This run uses the IHP SG13G2 PDK with a modified .lib file. The gates' delay, capacitance and power values were changed, so the results differ from those of the original IHP SG13G2. The other PDK files (.lef, .gds, wire RC) are unchanged.

<file path="config.mk">
export PLATFORM = ihp-sg13g2
export DESIGN_NAME = mul_div_unit
export DESIGN_NICKNAME = d
export VERILOG_FILES = /design/src/rtl/mdu_pkg.sv /design/src/rtl/mul_div_unit.sv
export SDC_FILE = /design/constraint.sdc
export NUM_CORES = 1
export LEC_CHECK = 0
export ABC_AREA = 1
export BUFFER_PORTS_ARGS = -buffer_cell sg13g2_buf_1
export CAP_MARGIN = 20
export CORE_MARGIN = 20
export CORE_UTILIZATION = 63
export DETAILED_ROUTE_END_ITERATION = 6
export LIB_FILES = /design/modified/sg13g2_stdcell_typ_1p20V_25C.lib
export PLACE_DENSITY_LB_ADDON = 0.12
export REMOVE_ABC_BUFFERS = 1
export SLEW_MARGIN = 20
export SYNTH_ARGS = -nofsm -noshare
export SYNTH_HDL_FRONTEND = slang
export SYNTH_SLANG_ARGS = --single-unit
</file>
<file path="constraint.sdc">
create_clock -name clk -period 5.9 [get_ports clk]
set_clock_uncertainty 0.1 [all_clocks]
set_input_delay 0.59 -clock clk [delete_from_list [all_inputs] [get_ports clk]]
set_output_delay 0.59 -clock clk [all_outputs]
set_load 0.01 [all_outputs]
</file>
<file path="src/rtl/mdu_pkg.sv">
// Shared definitions for the iterative multiply/divide unit and the control decoder.
package mdu_pkg;

  localparam logic [1:0] OP_MULT  = 2'b00;
  localparam logic [1:0] OP_MULTU = 2'b01;
  localparam logic [1:0] OP_DIV   = 2'b10;
  localparam logic [1:0] OP_DIVU  = 2'b11;

  localparam logic [31:0] DIV0_LO = 32'hFFFF_FFFF;

  typedef enum logic [1:0] {
    IDLE = 2'd0,
    ITER = 2'd1,
    FIX  = 2'd2
  } state_e;

endpackage

</file>
<file path="src/rtl/mul_div_unit.sv">
// Iterative MULT/MULTU/DIV/DIVU into HI/LO: shift-add multiply, restoring divide,
// one shared adder, magnitude datapath with sign fix-up in the final cycle.
module mul_div_unit
  import mdu_pkg::*;
#(
  parameter int unsigned WIDTH = 32
) (
  input  logic             clk,
  input  logic             reset,
  input  logic             start,
  input  logic [1:0]       op,
  input  logic [WIDTH-1:0] a,
  input  logic [WIDTH-1:0] b,
  input  logic             hi_we,
  input  logic             lo_we,
  output logic [WIDTH-1:0] hi,
  output logic [WIDTH-1:0] lo,
  output logic             busy,
  output logic             done
);

  localparam int unsigned CW   = $clog2(WIDTH);
  localparam int unsigned AW   = WIDTH + 2;
  localparam logic [CW-1:0] LAST = CW'(WIDTH - 1);

  state_e           state;
  logic [CW-1:0]    cnt;
  logic [1:0]       op_q;
  logic             neg_q;      // negate product / quotient
  logic             neg_rem_q;  // negate remainder
  logic [WIDTH-1:0] opnd_q;     // |multiplicand| or |divisor|
  logic [WIDTH-1:0] a_q;
  logic [WIDTH-1:0] acc_hi;
  logic [WIDTH-1:0] acc_lo;

  logic             signed_op;
  logic [WIDTH-1:0] abs_a;
  logic [WIDTH-1:0] abs_b;
  logic [WIDTH:0]   add_a;
  logic [WIDTH:0]   add_b;
  logic             add_cin;
  logic [AW-1:0]    add_res;
  logic             no_borrow;
  logic [2*WIDTH-1:0] prod;
  logic [WIDTH-1:0] fix_hi;
  logic [WIDTH-1:0] fix_lo;

  // Operand magnitudes; unsigned ops pass straight through.
  always_comb begin
    signed_op = ~op[0];
    abs_a     = (signed_op && a[WIDTH-1]) ? -a : a;
    abs_b     = (signed_op && b[WIDTH-1]) ? -b : b;
  end

  // Shared adder: P_hi + multiplicand, or {R,Q msb} - divisor via carry-out.
  always_comb begin
    add_a   = {1'b0, acc_hi};
    add_b   = {1'b0, opnd_q};
    add_cin = 1'b0;
    if (op_q[1]) begin
      add_a   = {acc_hi, acc_lo[WIDTH-1]};
      add_b   = ~{1'b0, opnd_q};
      add_cin = 1'b1;
    end
    add_res   = {1'b0, add_a} + {1'b0, add_b} + AW'(add_cin);
    no_borrow = add_res[AW-1];
  end

  // Sign correction and divide-by-zero result selection.
  always_comb begin
    prod = {acc_hi, acc_lo};
    if (neg_q) prod = -prod;
    fix_hi = prod[2*WIDTH-1:WIDTH];
    fix_lo = prod[WIDTH-1:0];
    if (op_q[1]) begin
      if (opnd_q == '0) begin
        fix_hi = a_q;
        fix_lo = WIDTH'(DIV0_LO);
      end else begin
        fix_hi = neg_rem_q ? -acc_hi : acc_hi;
        fix_lo = neg_q ? -acc_lo : acc_lo;
      end
    end
  end

  always_ff @(posedge clk) begin
    if (reset) begin
      state     <= IDLE;
      cnt       <= '0;
      hi        <= '0;
      lo        <= '0;
      busy      <= 1'b0;
      done      <= 1'b0;
      op_q      <= OP_MULT;
      neg_q     <= 1'b0;
      neg_rem_q <= 1'b0;
      opnd_q    <= '0;
      a_q       <= '0;
      acc_hi    <= '0;
      acc_lo    <= '0;
    end else begin
      done <= 1'b0;
      case (state)
        IDLE: begin
          if (start) begin
            op_q      <= op;
            neg_q     <= signed_op & (a[WIDTH-1] ^ b[WIDTH-1]);
            neg_rem_q <= signed_op & a[WIDTH-1];
            a_q       <= a;
            acc_hi    <= '0;
            opnd_q    <= op[1] ? abs_b : abs_a;
            acc_lo    <= op[1] ? abs_a : abs_b;
            cnt       <= '0;
            busy      <= 1'b1;
            state     <= ITER;
          end else begin
            if (hi_we) hi <= a;
            if (lo_we) lo <= a;
          end
        end
        ITER: begin
          if (op_q[1]) begin
            acc_hi <= no_borrow ? add_res[WIDTH-1:0] : {acc_hi[WIDTH-2:0], acc_lo[WIDTH-1]};
            acc_lo <= {acc_lo[WIDTH-2:0], no_borrow};
          end else if (acc_lo[0]) begin
            {acc_hi, acc_lo} <= {add_res[WIDTH:0], acc_lo[WIDTH-1:1]};
          end else begin
            {acc_hi, acc_lo} <= {1'b0, acc_hi, acc_lo[WIDTH-1:1]};
          end
          cnt <= cnt + CW'(1);
          if (cnt == LAST) state <= FIX;
        end
        FIX: begin
          hi    <= fix_hi;
          lo    <= fix_lo;
          busy  <= 1'b0;
          done  <= 1'b1;
          state <= IDLE;
        end
        default: state <= IDLE;
      endcase
    end
  end

endmodule

</file>
<file path="ihp-sg13g2_excerpts/config.mk">
# Some lines of ihp-sg13g2/config.mk
# The design's config.mk overrides what is set with ?=.
export DONT_USE_CELLS += \
sg13g2_lgcp_1 \
sg13g2_sighold \
sg13g2_slgcp_1 \
sg13g2_dfrbp_2
export IO_PLACER_V ?= Metal2
export IO_PLACER_H ?= Metal3
export MIN_ROUTING_LAYER    ?= Metal2
export MAX_ROUTING_LAYER    ?= Metal5
</file>
<file path="ihp-sg13g2_excerpts/tech.lef">
# Some lines of ihp-sg13g2/lef/sg13g2_tech.lef
LAYER Metal1
  TYPE ROUTING ;
  DIRECTION HORIZONTAL ;
  PITCH 0.42 ;
  WIDTH 0.16 ;
END Metal1
LAYER Metal2
  TYPE ROUTING ;
  DIRECTION VERTICAL ;
  PITCH 0.48 ;
  WIDTH 0.20 ;
END Metal2
LAYER Metal3
  TYPE ROUTING ;
  DIRECTION HORIZONTAL ;
  PITCH 0.42 ;
  WIDTH 0.20 ;
END Metal3
LAYER Metal4
  TYPE ROUTING ;
  DIRECTION VERTICAL ;
  PITCH 0.48 ;
  WIDTH 0.20 ;
END Metal4
LAYER Metal5
  TYPE ROUTING ;
  DIRECTION HORIZONTAL ;
  PITCH 0.42 ;
  WIDTH 0.20 ;
END Metal5
# Some lines of ihp-sg13g2/lef/sg13g2_stdcell.lef
SITE CoreSite
  CLASS CORE ;
  SIZE 0.48 BY 3.78 ;
END CoreSite
</file>
<file path="ihp-sg13g2_excerpts/setRC.tcl">
# Some lines of ihp-sg13g2/setRC.tcl
# kohm/um and pF/um, for estimates until the routed wires are extracted.
set_layer_rc -layer Metal2 -resistance 2.53519E-03 -capacitance 1.69121E-04
set_layer_rc -layer Metal3 -resistance 1.54329E-03 -capacitance 1.82832E-04
set_layer_rc -layer Metal4 -resistance 6.31424E-04 -capacitance 1.66454E-04
set_layer_rc -layer Metal5 -resistance 6.84051E-04 -capacitance 8.57431E-05
set_wire_rc -signal -resistance 2.07259E-03 -capacitance 1.73072E-04
set_wire_rc -clock -resistance 2.48603E-03 -capacitance 1.44812E-04
</file>
<file path="ihp-sg13g2_excerpts/modified/cells.lib">
/* Modified .lib (not the original IHP SG13G2 values) */
/* An excerpt, not the whole library; the values are the modified ones that the flow read. It holds,
   for a selection of cell families, the type with the most instances after synthesis of run 1. Some
   cells of the worst setup path after synthesis of run 1 are included. Some of that path's arcs
   have their delay table, with only the index points near the path's slews and loads. The other
   tables are samples, cut to their first index points. Other cells, attributes and tables are
   omitted. */
/* /design/modified/sg13g2_stdcell_typ_1p20V_25C.lib (modified) */
library (sg13g2_stdcell_typ_1p20V_25C) {
  delay_model : table_lookup;
  capacitive_load_unit (1,pf);
  leakage_power_unit : "1pW";
  time_unit : "1ns";
  voltage_unit : "1V";
  nom_voltage : 1.2;
  power_lut_template (POWER_7x7ds1) {
    variable_1 : input_transition_time;
    variable_2 : total_output_net_capacitance;
  }
  lu_table_template (TIMING_DELAY_7x7ds1) {
    variable_1 : input_net_transition;
    variable_2 : total_output_net_capacitance;
  }
  power_lut_template (passive_POWER_7x1ds1) {
    variable_1 : input_transition_time;
  }
  cell (sg13g2_a21oi_1) {
    area : 9.072;
    cell_leakage_power : 83.5682;
    pin (Y) {
      direction : "output";
      function : "!((A1*A2)+B1)";
      max_capacitance : 0.3;
      timing () {
        related_pin : "A1";
        timing_sense : negative_unate;
        timing_type : combinational;
        cell_rise (TIMING_DELAY_7x7ds1) {
          index_1 ("0.0186, 0.0966, 0.174");
          index_2 ("0.001, 0.0234");
          values ( \
            "0.0516012, 0.196573", \
            "0.0799126, 0.232278", \
            "0.0954103, 0.262297" \
          );
        }
      }
      internal_power () {
        related_pin : "B1";
        rise_power (POWER_7x7ds1) {
          index_1 ("0.0186, 0.0966");
          index_2 ("0.001, 0.0234");
          values ( \
            "0.00134492, 0.00161325", \
            "0.00130927, 0.00146401" \
          );
        }
      }
    }
    pin (A1) {
      direction : "input";
      capacitance : 0.00298378;
    }
    pin (A2) {
      direction : "input";
      capacitance : 0.003019;
    }
    pin (B1) {
      direction : "input";
      capacitance : 0.00284951;
    }
  }
  cell (sg13g2_and2_1) {
    area : 9.072;
    cell_leakage_power : 169.26;
    pin (X) {
      direction : "output";
      function : "(A*B)";
      max_capacitance : 0.3;
      timing () {
        related_pin : "A";
        timing_sense : positive_unate;
        timing_type : combinational;
        cell_rise (TIMING_DELAY_7x7ds1) {
          index_1 ("0.0186, 0.0966, 0.174");
          index_2 ("0.001, 0.0234, 0.039");
          values ( \
            "0.0921535, 0.187764, 0.248511", \
            "0.136897, 0.233861, 0.294502", \
            "0.166259, 0.264371, 0.325327" \
          );
        }
      }
    }
    pin (A) {
      direction : "input";
      capacitance : 0.00244086;
    }
    pin (B) {
      direction : "input";
      capacitance : 0.00243468;
    }
  }
  cell (sg13g2_buf_1) {
    area : 7.2576;
    cell_leakage_power : 95.9758;
    pin (X) {
      direction : "output";
      function : "A";
      max_capacitance : 0.3;
    }
    pin (A) {
      direction : "input";
      capacitance : 0.00269343;
    }
  }
  cell (sg13g2_buf_8) {
    area : 23.5872;
    pin (X) {
      direction : "output";
      function : "A";
      max_capacitance : 2.4;
      timing () {
        related_pin : "A";
        timing_sense : positive_unate;
        timing_type : combinational;
        cell_fall (TIMING_DELAY_7x7ds1) {
          index_1 ("0.0186, 0.0966");
          index_2 ("0.001, 0.1872, 0.312");
          values ( \
            "0.0983436, 0.200591, 0.256311", \
            "0.156309, 0.260444, 0.316257" \
          );
        }
      }
    }
    pin (A) {
      direction : "input";
      capacitance : 0.0101933;
    }
  }
  cell (sg13g2_dfrbpq_1) {
    area : 48.9888;
    cell_leakage_power : 704.512;
    pin (Q) {
      direction : "output";
      function : "IQ";
      max_capacitance : 0.3;
      timing () {
        related_pin : "CLK";
        timing_sense : non_unate;
        timing_type : rising_edge;
        cell_rise (TIMING_DELAY_7x7ds1) {
          index_1 ("0.0186, 0.0966");
          index_2 ("0.001, 0.0234");
          values ( \
            "0.225089, 0.319041", \
            "0.279192, 0.373971" \
          );
        }
      }
    }
    pin (CLK) {
      direction : "input";
      capacitance : 0.0034898;
      internal_power () {
        rise_power (passive_POWER_7x1ds1) {
          index_1 ("0.0186, 0.0966, 0.174");
          values ( \
            "0.010384, 0.0100209, 0.0100457" \
          );
        }
      }
    }
    pin (D) {
      direction : "input";
      capacitance : 0.00178872;
    }
    pin (RESET_B) {
      direction : "input";
      capacitance : 0.00640919;
    }
    ff (IQ,IQN) {
      clear : "RESET_B'";
      clocked_on : "CLK";
      next_state : "D";
    }
  }
  cell (sg13g2_inv_1) {
    area : 5.4432;
    cell_leakage_power : 61.7431;
    pin (Y) {
      direction : "output";
      function : "!(A)";
      max_capacitance : 0.3;
      timing () {
        related_pin : "A";
        timing_sense : negative_unate;
        timing_type : combinational;
        cell_rise (TIMING_DELAY_7x7ds1) {
          index_1 ("0.0186, 0.0966, 0.174");
          index_2 ("0.001, 0.0234, 0.039");
          values ( \
            "0.0193308, 0.0798031, 0.120449", \
            "0.0374434, 0.119736, 0.162001", \
            "0.0464917, 0.151368, 0.198563" \
          );
        }
      }
    }
    pin (A) {
      direction : "input";
      capacitance : 0.00355564;
    }
  }
  cell (sg13g2_nand2_1) {
    area : 7.2576;
    cell_leakage_power : 110.494;
    pin (Y) {
      direction : "output";
      function : "!(A*B)";
      max_capacitance : 0.3;
      internal_power () {
        related_pin : "B";
        rise_power (POWER_7x7ds1) {
          index_1 ("0.0186, 0.0966, 0.174");
          index_2 ("0.001, 0.0234, 0.039");
          values ( \
            "0.00126598, 0.00136173, 0.00134571", \
            "0.00116697, 0.00127338, 0.00127676", \
            "0.00124248, 0.00123336, 0.00125745" \
          );
        }
      }
    }
    pin (A) {
      direction : "input";
      capacitance : 0.0026262;
    }
    pin (B) {
      direction : "input";
      capacitance : 0.00271009;
    }
  }
  cell (sg13g2_nand3_1) {
    area : 9.072;
    pin (Y) {
      direction : "output";
      function : "!(A*B*C)";
      max_capacitance : 0.3;
      timing () {
        related_pin : "C";
        timing_sense : negative_unate;
        timing_type : combinational;
        cell_fall (TIMING_DELAY_7x7ds1) {
          index_1 ("0.0966, 0.174");
          index_2 ("0.001, 0.0234, 0.039");
          values ( \
            "0.0978136, 0.26404, 0.374285", \
            "0.117869, 0.295216, 0.406914" \
          );
        }
      }
    }
    pin (A) {
      direction : "input";
      capacitance : 0.00262059;
    }
    pin (B) {
      direction : "input";
      capacitance : 0.00273864;
    }
    pin (C) {
      direction : "input";
      capacitance : 0.00271104;
    }
  }
  cell (sg13g2_nor2_1) {
    area : 7.2576;
    cell_leakage_power : 100.337;
    pin (Y) {
      direction : "output";
      function : "!(A+B)";
      max_capacitance : 0.3;
      timing () {
        related_pin : "B";
        timing_sense : negative_unate;
        timing_type : combinational;
        cell_rise (TIMING_DELAY_7x7ds1) {
          index_1 ("0.0186, 0.0966");
          index_2 ("0.001, 0.0234, 0.039");
          values ( \
            "0.0531656, 0.251826, 0.386966", \
            "0.0874775, 0.304782, 0.440072" \
          );
        }
      }
    }
    pin (A) {
      direction : "input";
      capacitance : 0.00349678;
    }
    pin (B) {
      direction : "input";
      capacitance : 0.00335692;
    }
  }
  cell (sg13g2_o21ai_1) {
    area : 9.072;
    cell_leakage_power : 117.775;
    pin (Y) {
      direction : "output";
      function : "!((A1+A2)*B1)";
      max_capacitance : 0.3;
      timing () {
        related_pin : "A1";
        timing_sense : negative_unate;
        timing_type : combinational;
        cell_rise (TIMING_DELAY_7x7ds1) {
          index_1 ("0.0186, 0.0966, 0.174");
          index_2 ("0.001, 0.0234, 0.039");
          values ( \
            "0.0888992, 0.297424, 0.440209", \
            "0.126813, 0.340523, 0.483684", \
            "0.151466, 0.377407, 0.521093" \
          );
        }
      }
    }
    pin (A1) {
      direction : "input";
      capacitance : 0.00428187;
    }
    pin (A2) {
      direction : "input";
      capacitance : 0.00424256;
    }
    pin (B1) {
      direction : "input";
      capacitance : 0.00407623;
    }
  }
  cell (sg13g2_or2_1) {
    area : 9.072;
    cell_leakage_power : 89.6181;
    pin (X) {
      direction : "output";
      function : "(A+B)";
      max_capacitance : 0.3;
      timing () {
        related_pin : "A";
        timing_sense : positive_unate;
        timing_type : combinational;
        cell_rise (TIMING_DELAY_7x7ds1) {
          index_1 ("0.0186, 0.0966");
          index_2 ("0.001, 0.0234");
          values ( \
            "0.0552394, 0.119894", \
            "0.0916598, 0.156827" \
          );
        }
      }
    }
    pin (A) {
      direction : "input";
      capacitance : 0.00338219;
    }
    pin (B) {
      direction : "input";
      capacitance : 0.00314705;
    }
  }
  cell (sg13g2_tiehi) {
    area : 7.2576;
    cell_leakage_power : 41.8076;
    pin (L_HI) {
      direction : "output";
      function : "1";
    }
  }
  cell (sg13g2_xnor2_1) {
    area : 14.5152;
    cell_leakage_power : 149.971;
    pin (Y) {
      direction : "output";
      function : "!(A^B)";
      max_capacitance : 0.3;
    }
    pin (A) {
      direction : "input";
      capacitance : 0.0062964;
    }
    pin (B) {
      direction : "input";
      capacitance : 0.00569891;
    }
  }
  cell (sg13g2_xor2_1) {
    area : 14.5152;
    pin (X) {
      direction : "output";
      function : "(A^B)";
      max_capacitance : 0.3;
      timing () {
        related_pin : "A";
        timing_sense : non_unate;
        timing_type : combinational;
        cell_fall (TIMING_DELAY_7x7ds1) {
          index_1 ("0.0186, 0.0966, 0.174, 0.3294");
          index_2 ("0.001, 0.0234");
          values ( \
            "0.053102, 0.166746", \
            "0.0879654, 0.211633", \
            "0.110794, 0.250403", \
            "0.142559, 0.314405" \
          );
        }
      }
    }
    pin (A) {
      direction : "input";
      capacitance : 0.0064347;
    }
    pin (B) {
      direction : "input";
      capacitance : 0.00575188;
    }
  }
}
</file>
Results with the modified .lib:
### Yosys cells after proc, flatten, opt, wreduce, memory -nomap -nowiden

Index checks and enable logic that the tools add are counted.

| storage, ports and cells | value |
|---|---|
| register bits | 205 |
| input bits | 71 |
| output and inout bits | 66 |
| logic and storage cells | 83 |

| operators by class | value |
|---|---|
| add/sub/neg operators | 8 |
| equality and inequality tests | 8 |
| mux-type cells | 37 |
| bitwise operators | 5 |
| reductions and logical operators | 12 |

Operators with widths:

| cell | count |
|---|---|
| 32-bit 2-to-1 mux | 21 |
| 32-bit one-hot mux with 2 select lines | 4 |
| 32-bit negation | 4 |
| 33-bit 2-to-1 mux | 2 |
| 64-bit 2-to-1 mux | 1 |
| 64-bit negation | 1 |
| 33-bit by 33-bit adder with 34-bit output | 1 |
| 34-bit by 1-bit adder with 34-bit output | 1 |
| 32-bit inverter with 33-bit output | 1 |
| 32-bit zero test | 1 |
| 2-bit inequality test, second input constant | 5 |
| 5-bit one-hot mux with 2 select lines | 1 |
| 2-bit AND reduction | 4 |
| 3-bit AND reduction | 2 |
| 5-bit by 1-bit adder with 5-bit output, second input constant | 1 |
| 5-bit equality test, second input constant | 1 |
| 5-bit 2-to-1 mux | 1 |
| 2-bit 2-to-1 mux | 2 |
| 2-bit one-hot mux with 2 select lines | 1 |
| 2-bit nonzero test | 2 |
| 1-bit 2-to-1 mux | 3 |
| 1-bit AND | 2 |
| 2-bit by 1-bit equality test with 1-bit output, second input constant | 1 |
| 2-bit equality test, second input constant | 1 |
| other kinds (5) | 6 |

### Depth between registers and ports, before layout

Gate-level depths: netlist of run 1.

| depth | value |
|---|---|
| depth after elaboration | 7 |
| gate-level depth with buffers | 45 |
| depth with buffers taken out | 42 |

### Worst setup path after synthesis of run 1

Ideal clock, no wire load.

| timing | value |
|---|---|
| kind | register to register |
| start point | register op_q[1] |
| end point | register acc_hi[11] |
| library setup time | 0.177 ns |
| arrival time | 4.069 ns |
| required time | 5.623 ns |
| slack | 1.554 ns |
| stages on the path, launching flop included | 27 |
| path buffers | 13 |
| cell sequence | dfrbpq_1 > buf_8 > buf_4 > buf_4 > buf_4 > buf_4 > buf_4 > buf_8 > buf_4 > buf_4 > buf_2 > xor2_1 > nand2_1 > nor2b_1 > inv_1 > nor2_1 > nand3_1 > nand2_1 > nand2_1 > nand2_1 > buf_4 > nand2_1 > buf_8 > buf_8 > o21ai_1 > nand2_1 > nand2_1 |

| on the way | value |
|---|---|
| word-level cells in the longest chain between the ends | 6 |
| elaborated cells between the ends (all ways) | 9 |
| those cells by class | 2 x add/sub; 7 x mux |

RTL lines:

| element | line | RTL |
|---|---|---|
| start: declaration | mul_div_unit.sv:28 | `logic [1:0] op_q;` |
| start signal: assignment | mul_div_unit.sv:106 | `op_q <= op;` |
| 33-bit 2-to-1 mux | mul_div_unit.sv:60 | `if (op_q[1]) begin` |
| 33-bit by 33-bit adder with 34-bit output | mul_div_unit.sv:65 | `add_res = {1'b0, add_a} + {1'b0, add_b} + AW'(add_cin);` |
| 34-bit by 1-bit adder with 34-bit output | mul_div_unit.sv:65 |  |
| 32-bit 2-to-1 mux (on tied branches) | mul_div_unit.sv:125, mul_div_unit.sv:123 |  |
| 32-bit 2-to-1 mux * | mul_div_unit.sv:122 | `if (op_q[1]) begin` |
| 32-bit one-hot mux with 2 select lines * | mul_div_unit.sv:103 | `case (state)` |
| end signal: assignment | mul_div_unit.sv:123 | `acc_hi <= no_borrow ? add_res[WIDTH-1:0] : {acc_hi[WIDTH-2:0], acc_lo[WIDTH-1]};` |
| end signal: assignment | mul_div_unit.sv:126 | `{acc_hi, acc_lo} <= {add_res[WIDTH:0], acc_lo[WIDTH-1:1]};` |
| end signal: assignment | mul_div_unit.sv:128 | `{acc_hi, acc_lo} <= {1'b0, acc_hi, acc_lo[WIDTH-1:1]};` |
| end: declaration | mul_div_unit.sv:33 | `logic [WIDTH-1:0] acc_hi;` |

Mark *: on every way between the ends. The rest lies on a longest branch, timed or not.
A chain may end at the register's enable or synchronous reset.

### Worst setup path in the final report of run 1

| timing | value |
|---|---|
| start point | register op_q[1] |
| end point | register acc_hi[0] |

The elaborated chain is that of the path after synthesis.

### Cells and area after synthesis of run 1, for the excerpt's cell types

Instances and area:

| cell type | count | area of all instances (um^2) |
|---|---|---|
| nand2_1 | 537 | 3897.3 |
| a21oi_1 | 436 | 3955.4 |
| inv_1 | 284 | 1545.9 |
| o21ai_1 | 265 | 2404.1 |
| dfrbpq_1 | 204 | 9993.7 |
| buf_1 | 185 | 1342.7 |
| nand3_1 | 164 | 1487.8 |
| xnor2_1 | 112 | 1625.7 |
| nor2_1 | 74 | 537.1 |
| xor2_1 | 40 | 580.6 |
| or2_1 | 22 | 199.6 |
| buf_8 | 8 | 188.7 |
| and2_1 | 5 | 45.4 |
| tiehi | 1 | 7.3 |
| types not in the excerpt (20) | 308 | 3503.7 |
| total | 2645 | 31314.8 |

### Slew, load and delay along the worst setup path after synthesis of run 1

Ideal clock, no wire load.

| launch | value |
|---|---|
| kind | register to register |
| launch clock arrival | 0.0000 ns |

Arc by arc:

| cell type | timing arc | edges | slew at the input (ns) | fanout | output load (pF) | cell delay (ns) |
|---|---|---|---|---|---|---|
| dfrbpq_1 | CLK to Q | rise to rise | 0.0000 | 1 | 0.0104 | 0.2514 |
| buf_8 | A to X | rise to rise | 0.0765 | 7 | 0.0256 | 0.1461 |
| buf_4 | A to X | rise to rise | 0.0449 | 10 | 0.0397 | 0.1821 |
| buf_4 | A to X | rise to rise | 0.0883 | 10 | 0.0466 | 0.2277 |
| buf_4 | A to X | rise to rise | 0.1002 | 10 | 0.0403 | 0.2287 |
| buf_4 | A to X | rise to rise | 0.0917 | 10 | 0.0472 | 0.2312 |
| buf_4 | A to X | rise to rise | 0.1011 | 10 | 0.0477 | 0.2388 |
| buf_8 | A to X | rise to rise | 0.1024 | 10 | 0.0423 | 0.1746 |
| buf_4 | A to X | rise to rise | 0.0589 | 10 | 0.0474 | 0.2038 |
| buf_4 | A to X | rise to rise | 0.1002 | 10 | 0.0440 | 0.2335 |
| buf_2 | A to X | rise to rise | 0.0971 | 10 | 0.0398 | 0.2402 |
| xor2_1 | A to X | rise to fall | 0.1425 | 2 | 0.0061 | 0.1320 |
| (+3 left out) | n/a | n/a | n/a | n/a | n/a | n/a |
| nor2_1 | B to Y | fall to rise | 0.0536 | 2 | 0.0058 | 0.1127 |
| nand3_1 | C to Y | rise to fall | 0.1077 | 1 | 0.0026 | 0.1126 |
| nand2_1 | A to Y | fall to rise | 0.0673 | 2 | 0.0084 | 0.0725 |
| nand2_1 | A to Y | rise to fall | 0.0636 | 3 | 0.0082 | 0.0907 |
| nand2_1 | A to Y | fall to rise | 0.0767 | 1 | 0.0046 | 0.0604 |
| buf_4 | A to X | rise to rise | 0.0548 | 6 | 0.0213 | 0.1668 |
| nand2_1 | A to Y | rise to fall | 0.0620 | 1 | 0.0100 | 0.1001 |
| buf_8 | A to X | fall to fall | 0.0954 | 7 | 0.0256 | 0.1691 |
| buf_8 | A to X | fall to fall | 0.0431 | 10 | 0.0290 | 0.1321 |
| o21ai_1 | A1 to Y | fall to rise | 0.0424 | 1 | 0.0027 | 0.1161 |
| nand2_1 | A to Y | rise to fall | 0.0958 | 1 | 0.0026 | 0.0716 |
| nand2_1 | A to Y | fall to rise | 0.0497 | 1 | 0.0018 | 0.0397 |

| at the end point | value |
|---|---|
| arrival time | 4.0689 ns |
| required time | 5.6231 ns |
| slack | 1.5542 ns |

Results with the modified .lib:
==> results by group, run 1 <==
GRT
  – Total track usage: 0.1529
  – First-pass GRT wire length: 124.8 mm
  – Initial antenna violation count: 0
  – Vias in the first global route: 18,163
  – Largest net degree at the start of global routing: 9
  – Remaining global-route overflow: 0

Critical path
  – Crit Path Max Fanout: 8
  – Slowest cell delay on critical path: 0.49 ns
  – R2r setup slk: 0.53 ns
  – Required @ worst endpoint: 6.18 ns
  – Max stage delay cell, worst path: buf_1
  – Top cell by count, worst path: nand2_1
  – Critical Path End Type: register
  – WP data arrival: 5.65 ns
  – Startpoint Class: register
  – Critical path class: register to register

Hold path
  – Hold WC Path Type: input pin to register

Floorplanning
  – # IOs: 137
  – Starting Density: 0.6413
  – Row cnt: 58
  – Die area: 0.06915 mm²
  – Tapcell Cnt: 0
  – Core Box Area: 0.04883 mm²
  – Die X: 263.0 µm
  – Die Y: 263.0 µm

Flow run
  – Max-Cap Viols: 0

Clocking
  – Worst-Skew Late Latency: 0.57 ns
  – Sinks on Clock Net: 204
  – CTS H-tree lvls: 2
  – Post-CTS resize count: 0
  – CTS root buf: buf_8
  – Postcts setup bufs: 0
  – Worst-path clk slew: 0.05 ns
  – CTS tree: done
  – CTS Hold Bufs: 0
  – CTS max path bufs: 3
  – Total CTS buffers: 31

STA
  – Crit share post-route: 0.9106
  – Final setup viols: 0
  – Max-fanout violation count: 0
  – Relative slew slack: 0.7776
  – Final Max Tran Viols: 0
  – Slew @ Worst Pin: 0.5577 ns
  – Tmin final: 5.373 ns
  – TNS Setup: 0 ns
  – Fmax achieved: 0.1861 GHz
  – RSZ-0062 raised after global routing: no
  – Number of hold violations in the final report: 0

Drt
  – Avg WL per Cell: 27.13 µm
  – Vias: 19,271
  – Routed WL: 82.22 mm
  – DRC viols: 0
  – Post-route ant nets: 0
  – Number of vias per cell: 6.358
  – Iter 0 DRT Violations: 1,384
  – Drt first pass iters: 5

Placement
  – Final RePlAce weighted congestion: 0.5379
  – DP HPWL: 66.93 mm
  – Port Buffers: 136
  – Placed instance area: 0.03351 mm²
  – Dpl cells: 2,997

Power and ir drop
  – Combinational share of power: 0.206
  – Internal: 2.667 mW
  – Worst VDD drop: 3.183 mV
  – Clock power frac: 0.285
  – Sw Pwr: 1.156 mW
  – Lkg Pwr: 885.4 nW
  – Pwr dens: 109.5 mW/mm²
  – Switching Fraction: 0.3023
  – Share of total power in sequential cells: 0.509
  – Total power: 3.824 mW

Logic synthesis
  – Mean post-synth cell area: 11.84 µm²
  – Synth warn: 1
  – Post-synth cell types: 34
  – Ys flop type: dfrbpq_1
  – Synthesized instance count: 2,645
  – Yosys reg bits: 204
  – Seq/Total Area, Yosys: 0.3191
  – Post-synth top area cell: dfrbpq_1
  – Most area-consuming cells after synthesis: dfrbpq_1 32%, a21oi_1 13%, nand2_1 12%
  – Netlist Area Pre-Place: 0.03132 mm²
  – Synth top area share: 0.3191

Layout
  – Antenna fix cells: 0
  – Synthesis-to-layout area growth: 11.46%
  – Fraction of layout cells with a size suffix above 1: 0.02606
  – Util after Layout: 0.7148
  – Fin cells: 3,031
  – Net count reported at finish: 3,101
  – Post-route cell area: 0.03491 mm²

Status
  – Status: completed
==> layout make-up <==
| type | count | area (µm²) |
|---|---|---|
| multi-input cells | 1914 | 17630 |
| fillers | 2491 | 13920 |
| flip-flops and latches | 204 | 9994 |
| repair buffers | 370 | 2687 |
| inverters | 305 | 1720 |
| tie cells | 204 | 1481 |
| clock buffers | 33 | 1388 |
| clock inverters | 1 | 10.89 |
==> power by group through the flow <==
| stage | Clock, mW | Sequential [mW] | Combinational (mW) |
|---|---|---|---|
| after floorplan | 0 | 1.97 | 0.495 |
| after global placement | 0 | 1.97 | 0.735 |
| after detailed placement | 0 | 1.97 | 0.757 |
| after CTS | 1.09 | 1.94 | 0.764 |
| after global routing | 1.14 | 1.95 | 0.868 |
| final | 1.09 | 1.95 | 0.788 |
==> worst max-delay path, delay by kind of cell (launching register included) <==
family          cells  cell delay (ns)
simple gates       31             3.01
buf+inv             3             1.09
compound gates      2             0.46
flops               1             0.35
xor+xnor            1             0.17
==> synthesized netlist by cell type (all sizes together) (29+ instances only) <==
master  number
o21ai      265
xnor2      112
dfrbpq     204
nor2        78
xor2        40
inv        305
nand2b      66
nand3      164
a221oi      29
a21o        36
a22oi       45
nand2      553
a21oi      438
buf        221
==> cell families (layout without fill, tap and decap cells) <==
kind of cell / count (synthesis) / after routing / synth area share
other: 1 / 204 / 0.0002318
AND/OR/NAND/NOR: 949 / 949 / 0.2447
buffers and inverters: 526 / 709 / 0.1179
AO/OA/AOI/OAI: 813 / 813 / 0.2476
XOR/XNOR: 152 / 152 / 0.07046
flip-flops: 204 / 204 / 0.3191
==> flip-flops by register name (all words and copies together), names as in the netlist <==
name,flops
a_q,32
neg_rem_q,1
acc_lo,32
acc_hi,32
lo,32
opnd_q,32
state,2
cnt,5
op_q,1
hi,32
done,1
neg_q,1
busy,1
==> routing by layer <==
metal | vias up | global-route usage | part of all wire | wire length (µm)
Metal2 | 8774 | 0.3628 | 0.45 | 37210
Metal1 | 9413 | - | - | -
Metal3 | 1055 | 0.2507 | 0.46 | 37950
Metal4 | 29 | 0.009747 | 0.081 | 6699
Metal5 | - | 0.0008483 | 0.0043 | 352
==> worst paths after layout <==
| kind | from | cells past startpoint | to |
|---|---|---|---|
| hold reg to reg | cnt[2] | 2 | cnt[2] |
| setup / recovery | op_q[1] | 37 | acc_hi[0] |
| setup reg to reg | op_q[1] | 37 | acc_hi[0] |
| hold / removal | start | 4 | busy |
==> cell usage in the layout, fill, tap and decap left out, types with 12 or more instances in the layout <==
cell,Yosys,routed
buf_1,185,369
nand2b_1,65,65
a22oi_1,45,45
dfrbpq_1,204,204
inv_2,17,17
buf_16,3,28
tiehi,1,204
or2_1,22,22
a21o_1,36,36
nor4_1,14,14
nand2_2,16,16
nor3_1,13,13
nand2_1,537,537
nand3_1,164,164
nand3b_1,17,17
a21oi_1,436,436
nand4_1,12,12
xor2_1,40,40
o21ai_1,265,265
a221oi_1,29,29
xnor2_1,112,112
inv_1,284,284
nor2_1,74,74
==> stage by stage <==
step / worst slack [ns] / hold WS [ns]
floorplan: -2.331 / 0.2629
global placement: 0.7949 / 0.2780
detailed placement: 0.7157 / 0.2851
CTS: 0.6705 / 0.2380
global route: 0.01472 / 0.2525
finish: 0.5273 / 0.2843
Note: power is estimated with default switching activity, not from simulation.
==> run 2: changes to the inputs <==
--- a/config.mk
+++ b/config.mk
@@ -8,8 +8,7 @@
 export ABC_AREA = 1
 export BUFFER_PORTS_ARGS = -buffer_cell sg13g2_buf_1
 export CAP_MARGIN = 20
-export CORE_MARGIN = 20
-export CORE_UTILIZATION = 63
+export CORE_UTILIZATION = 67
 export DETAILED_ROUTE_END_ITERATION = 6
 export LIB_FILES = /design/modified/sg13g2_stdcell_typ_1p20V_25C.lib
 export PLACE_DENSITY_LB_ADDON = 0.12
==> constraint.sdc (replaced) <==
create_clock -name clk -period 6.85 [get_ports clk]
set_clock_uncertainty 0.1 [all_clocks]
set_input_delay 0.685 -clock clk [delete_from_list [all_inputs] [get_ports clk]]
set_output_delay 0.685 -clock clk [all_outputs]
set_load 0.01 [all_outputs]
Results with the modified .lib:
==> run 2 against run 1 <==
Sequential cell count is the same. Final cell count is essentially flat. Die area shrank 8.7%. Setup slack gained 0.50 ns. Fmax shrank 7.8%. Sequential share of layout area is essentially flat. Cell area is essentially flat. Global-route usage grew 2.0 points. Count of clock-buffer cells in the layout is the same. Utilization grew 5.0 points. Hold slack gained 0.026 ns. Critical endpoint is now acc_hi[24].
==> results by group, run 2 (same netlist as run 1, synthesis figures left out) <==
STA
  – Number of hold violations in the final report: 0 (unchanged)
  – Relative slew slack: 0.6978 (-0.07980)
  – Tmin final: 5.826 ns (+0.4532 ns)
  – TNS Setup: 0 ns (unchanged)
  – Max-fanout violation count: 0 (unchanged)
  – Crit share post-route: 0.8505 (-0.06013)
  – Final setup viols: 0 (unchanged)
  – Final Max Tran Viols: 0 (unchanged)
  – PnR worst setup slack: 1.024 ns (+0.4968 ns)
  – Slew @ Worst Pin: 0.7578 ns (+0.2001 ns)
  – Fmax achieved: 0.1716 GHz (-7.8%)
  – RSZ-0062 raised after global routing: no

Clocking
  – CTS tree: done
  – Total CTS buffers: 31 (unchanged)
  – Worst-path clk slew: 0.05 ns (about the same)
  – CTS max path bufs: 3 (unchanged)
  – CTS Hold Bufs: 0 (unchanged)
  – Post-CTS resize count: 0 (unchanged)
  – CTS H-tree lvls: 2 (unchanged)
  – Sinks on Clock Net: 204 (unchanged)
  – Worst-Skew Late Latency: 0.56 ns (about the same)
  – CTS root buf: buf_8
  – Postcts setup bufs: 0 (unchanged)

Drt
  – Vias: 19,938 (+3.5%)
  – DR WL Metal3: 38.01 mm (+0.14%)
  – Number of vias per cell: 6.576 (+3.4%)
  – DRC viols: 0 (unchanged)
  – Iter 0 DRT Violations: 2,050 (+48%)
  – Routed WL: 83.95 mm (+2.1%)
  – WL Metal2: 36.97 mm (-0.65%)
  – Avg WL per Cell: 27.69 µm (+2.1%)
  – Drt first pass iters: 5 (unchanged)
  – Routed length on Metal4: 8.458 mm (+26%)
  – Post-route ant nets: 0 (unchanged)

GRT
  – Global routing Metal3 resource utilization: 0.2844 (+0.03365)
  – Grt Metal4 use: 0.008928 (-0.0008192)
  – Vias in the first global route: 18,717 (+3.1%)
  – Largest net degree at the start of global routing: 9 (unchanged)
  – Total track usage: 0.1734 (+0.02046)
  – Remaining global-route overflow: 0 (unchanged)
  – Layer carrying the most global-route usage: Metal2
  – First-pass GRT wire length: 128.7 mm (+3.1%)
  – Metal2 usage: 0.4118 (+0.04894)
  – Initial antenna violation count: 0 (unchanged)

Placement
  – Setup Slack @ Placement: 1.285 ns (+0.5692 ns)
  – Final RePlAce weighted congestion: 0.5484 (+2.0%)
  – Dpl cells: 2,998 (+0.033%)
  – Port Buffers: 136 (unchanged)
  – DP HPWL: 67.72 mm (+1.2%)

Critical path
  – Critical path class: register to register
  – Critical Path End Type: register
  – WP data arrival: 6.11 ns (+0.46 ns)
  – Top cell by count, worst path: nand2_1
  – Slowest cell delay on critical path: 0.37 ns (-0.12 ns)
  – Max stage delay cell, worst path: dfrbpq_1
  – Startpoint Class: register
  – Required @ worst endpoint: 7.13 ns (+0.95 ns)
  – Crit Path Max Fanout: 8 (unchanged)
  – R2r setup slk: 1.02 ns (+0.50 ns)

Layout
  – Net count reported at finish: 3,102 (+0.032%)
  – Commonest non-fill, non-tap cell in the layout: nand2_1
  – Antenna fix cells: 0 (unchanged)
  – Area of the multi-input gates: 0.01763 mm² (unchanged)
  – Most frequent cells in the layout: 537 x nand2_1, 436 x a21oi_1, 371 x buf_1, 284 x inv_1, 265 x o21ai_1
  – Register area: 0.009994 mm² (unchanged)
  – FILL cells: 2,199 (-12%)
  – Fin cells: 3,032 (+0.033%)
  – Util after Layout: 0.7652 (+0.05038)
  – Fraction of layout cells with a size suffix above 1: 0.02573 (-0.0003384)
  – Synthesis-to-layout area growth: 11.48% (about the same)

Power and ir drop
  – Total power: 3.306 mW (-14%)
  – Clock power frac: 0.285 (about the same)
  – Pwr dens: 94.71 mW/mm² (-14%)
  – Switching Fraction: 0.3049 (+0.002689)
  – Internal: 2.297 mW (-14%)
  – Lkg Pwr: 749.2 nW (-15%)
  – Worst VDD drop: 2.862 mV (-10%)
  – Combinational share of power: 0.208 (+0.002)
  – Share of total power in sequential cells: 0.507 (-0.002)
  – Sw Pwr: 1.008 mW (-13%)

Floorplanning
  – Die X: 251.2 µm (-4.5%)
  – Core Box Area: 0.04562 mm² (-6.6%)
  – # IOs: 137 (unchanged)
  – Die Y: 251.2 µm (-4.5%)
  – Starting Density: 0.6864 (+0.04510)
  – Tapcell Cnt: 0 (unchanged)
  – Die area: 0.06310 mm² (-8.7%)
  – Row cnt: 56 (-3.4%)

Hold path
  – Hold WC Path Type: register to register

Flow run
  – Max-Cap Viols: 0 (unchanged)

Status
  – Status: completed
## run 2: cell type report
cell class,instances,share of cell area
multi-input combinational,1914,0.5049
sequential,204,0.2863
timing repair buffer,371,0.07713
inverter,305,0.04927
tie,204,0.04241
clock buffer,33,0.03976
clock inverter,1,0.0003118
## run 2: worst paths after layout
kind,start,end,cells past startpoint
worst max-delay path,op_q[1],acc_hi[24],28
worst min-delay path,a_q[30],a_q[30],2
worst max register to register,op_q[1],acc_hi[24],28
worst min register to register,a_q[30],a_q[30],2
## run 2: routing by layer
metal	share of wire	vias up
Metal4	0.10	64
Metal3	0.45	1384
Metal5	0.0061	-
Metal2	0.44	9067
Metal1	-	9423
## run 2: critical path: cells and delay by family, from the launching register on
kind                   cells  cell delay (ns)
flip-flops                 1             0.37
AND/OR/NAND/NOR           14             1.56
buffers and inverters     11             3.13
AO/OA/AOI/OAI              3             0.48
## run 2: power by group through the flow
| stage | registers (mW) | logic [mW] | clock network, mW |
|---|---|---|---|
| 4_1_cts | 1.67 | 0.662 | 0.934 |
| 6_report | 1.68 | 0.688 | 0.942 |
| 3_5_place_dp | 1.70 | 0.655 | 0 |
| 5_1_grt | 1.68 | 0.757 | 0.979 |
| 3_3_place_gp | 1.69 | 0.634 | 0 |
| 2_1_floorplan | 1.70 | 0.427 | 0 |
## run 2: through the flow
step	cell area [µm²]	hold slack (ns)
3_5_place_dp	33510	0.2906
3_3_place_gp	33510	0.2780
2_1_floorplan	30820	0.2629
4_1_cts	34910	0.3108
6_report	34910	0.3106
5_1_grt	34910	0.3276
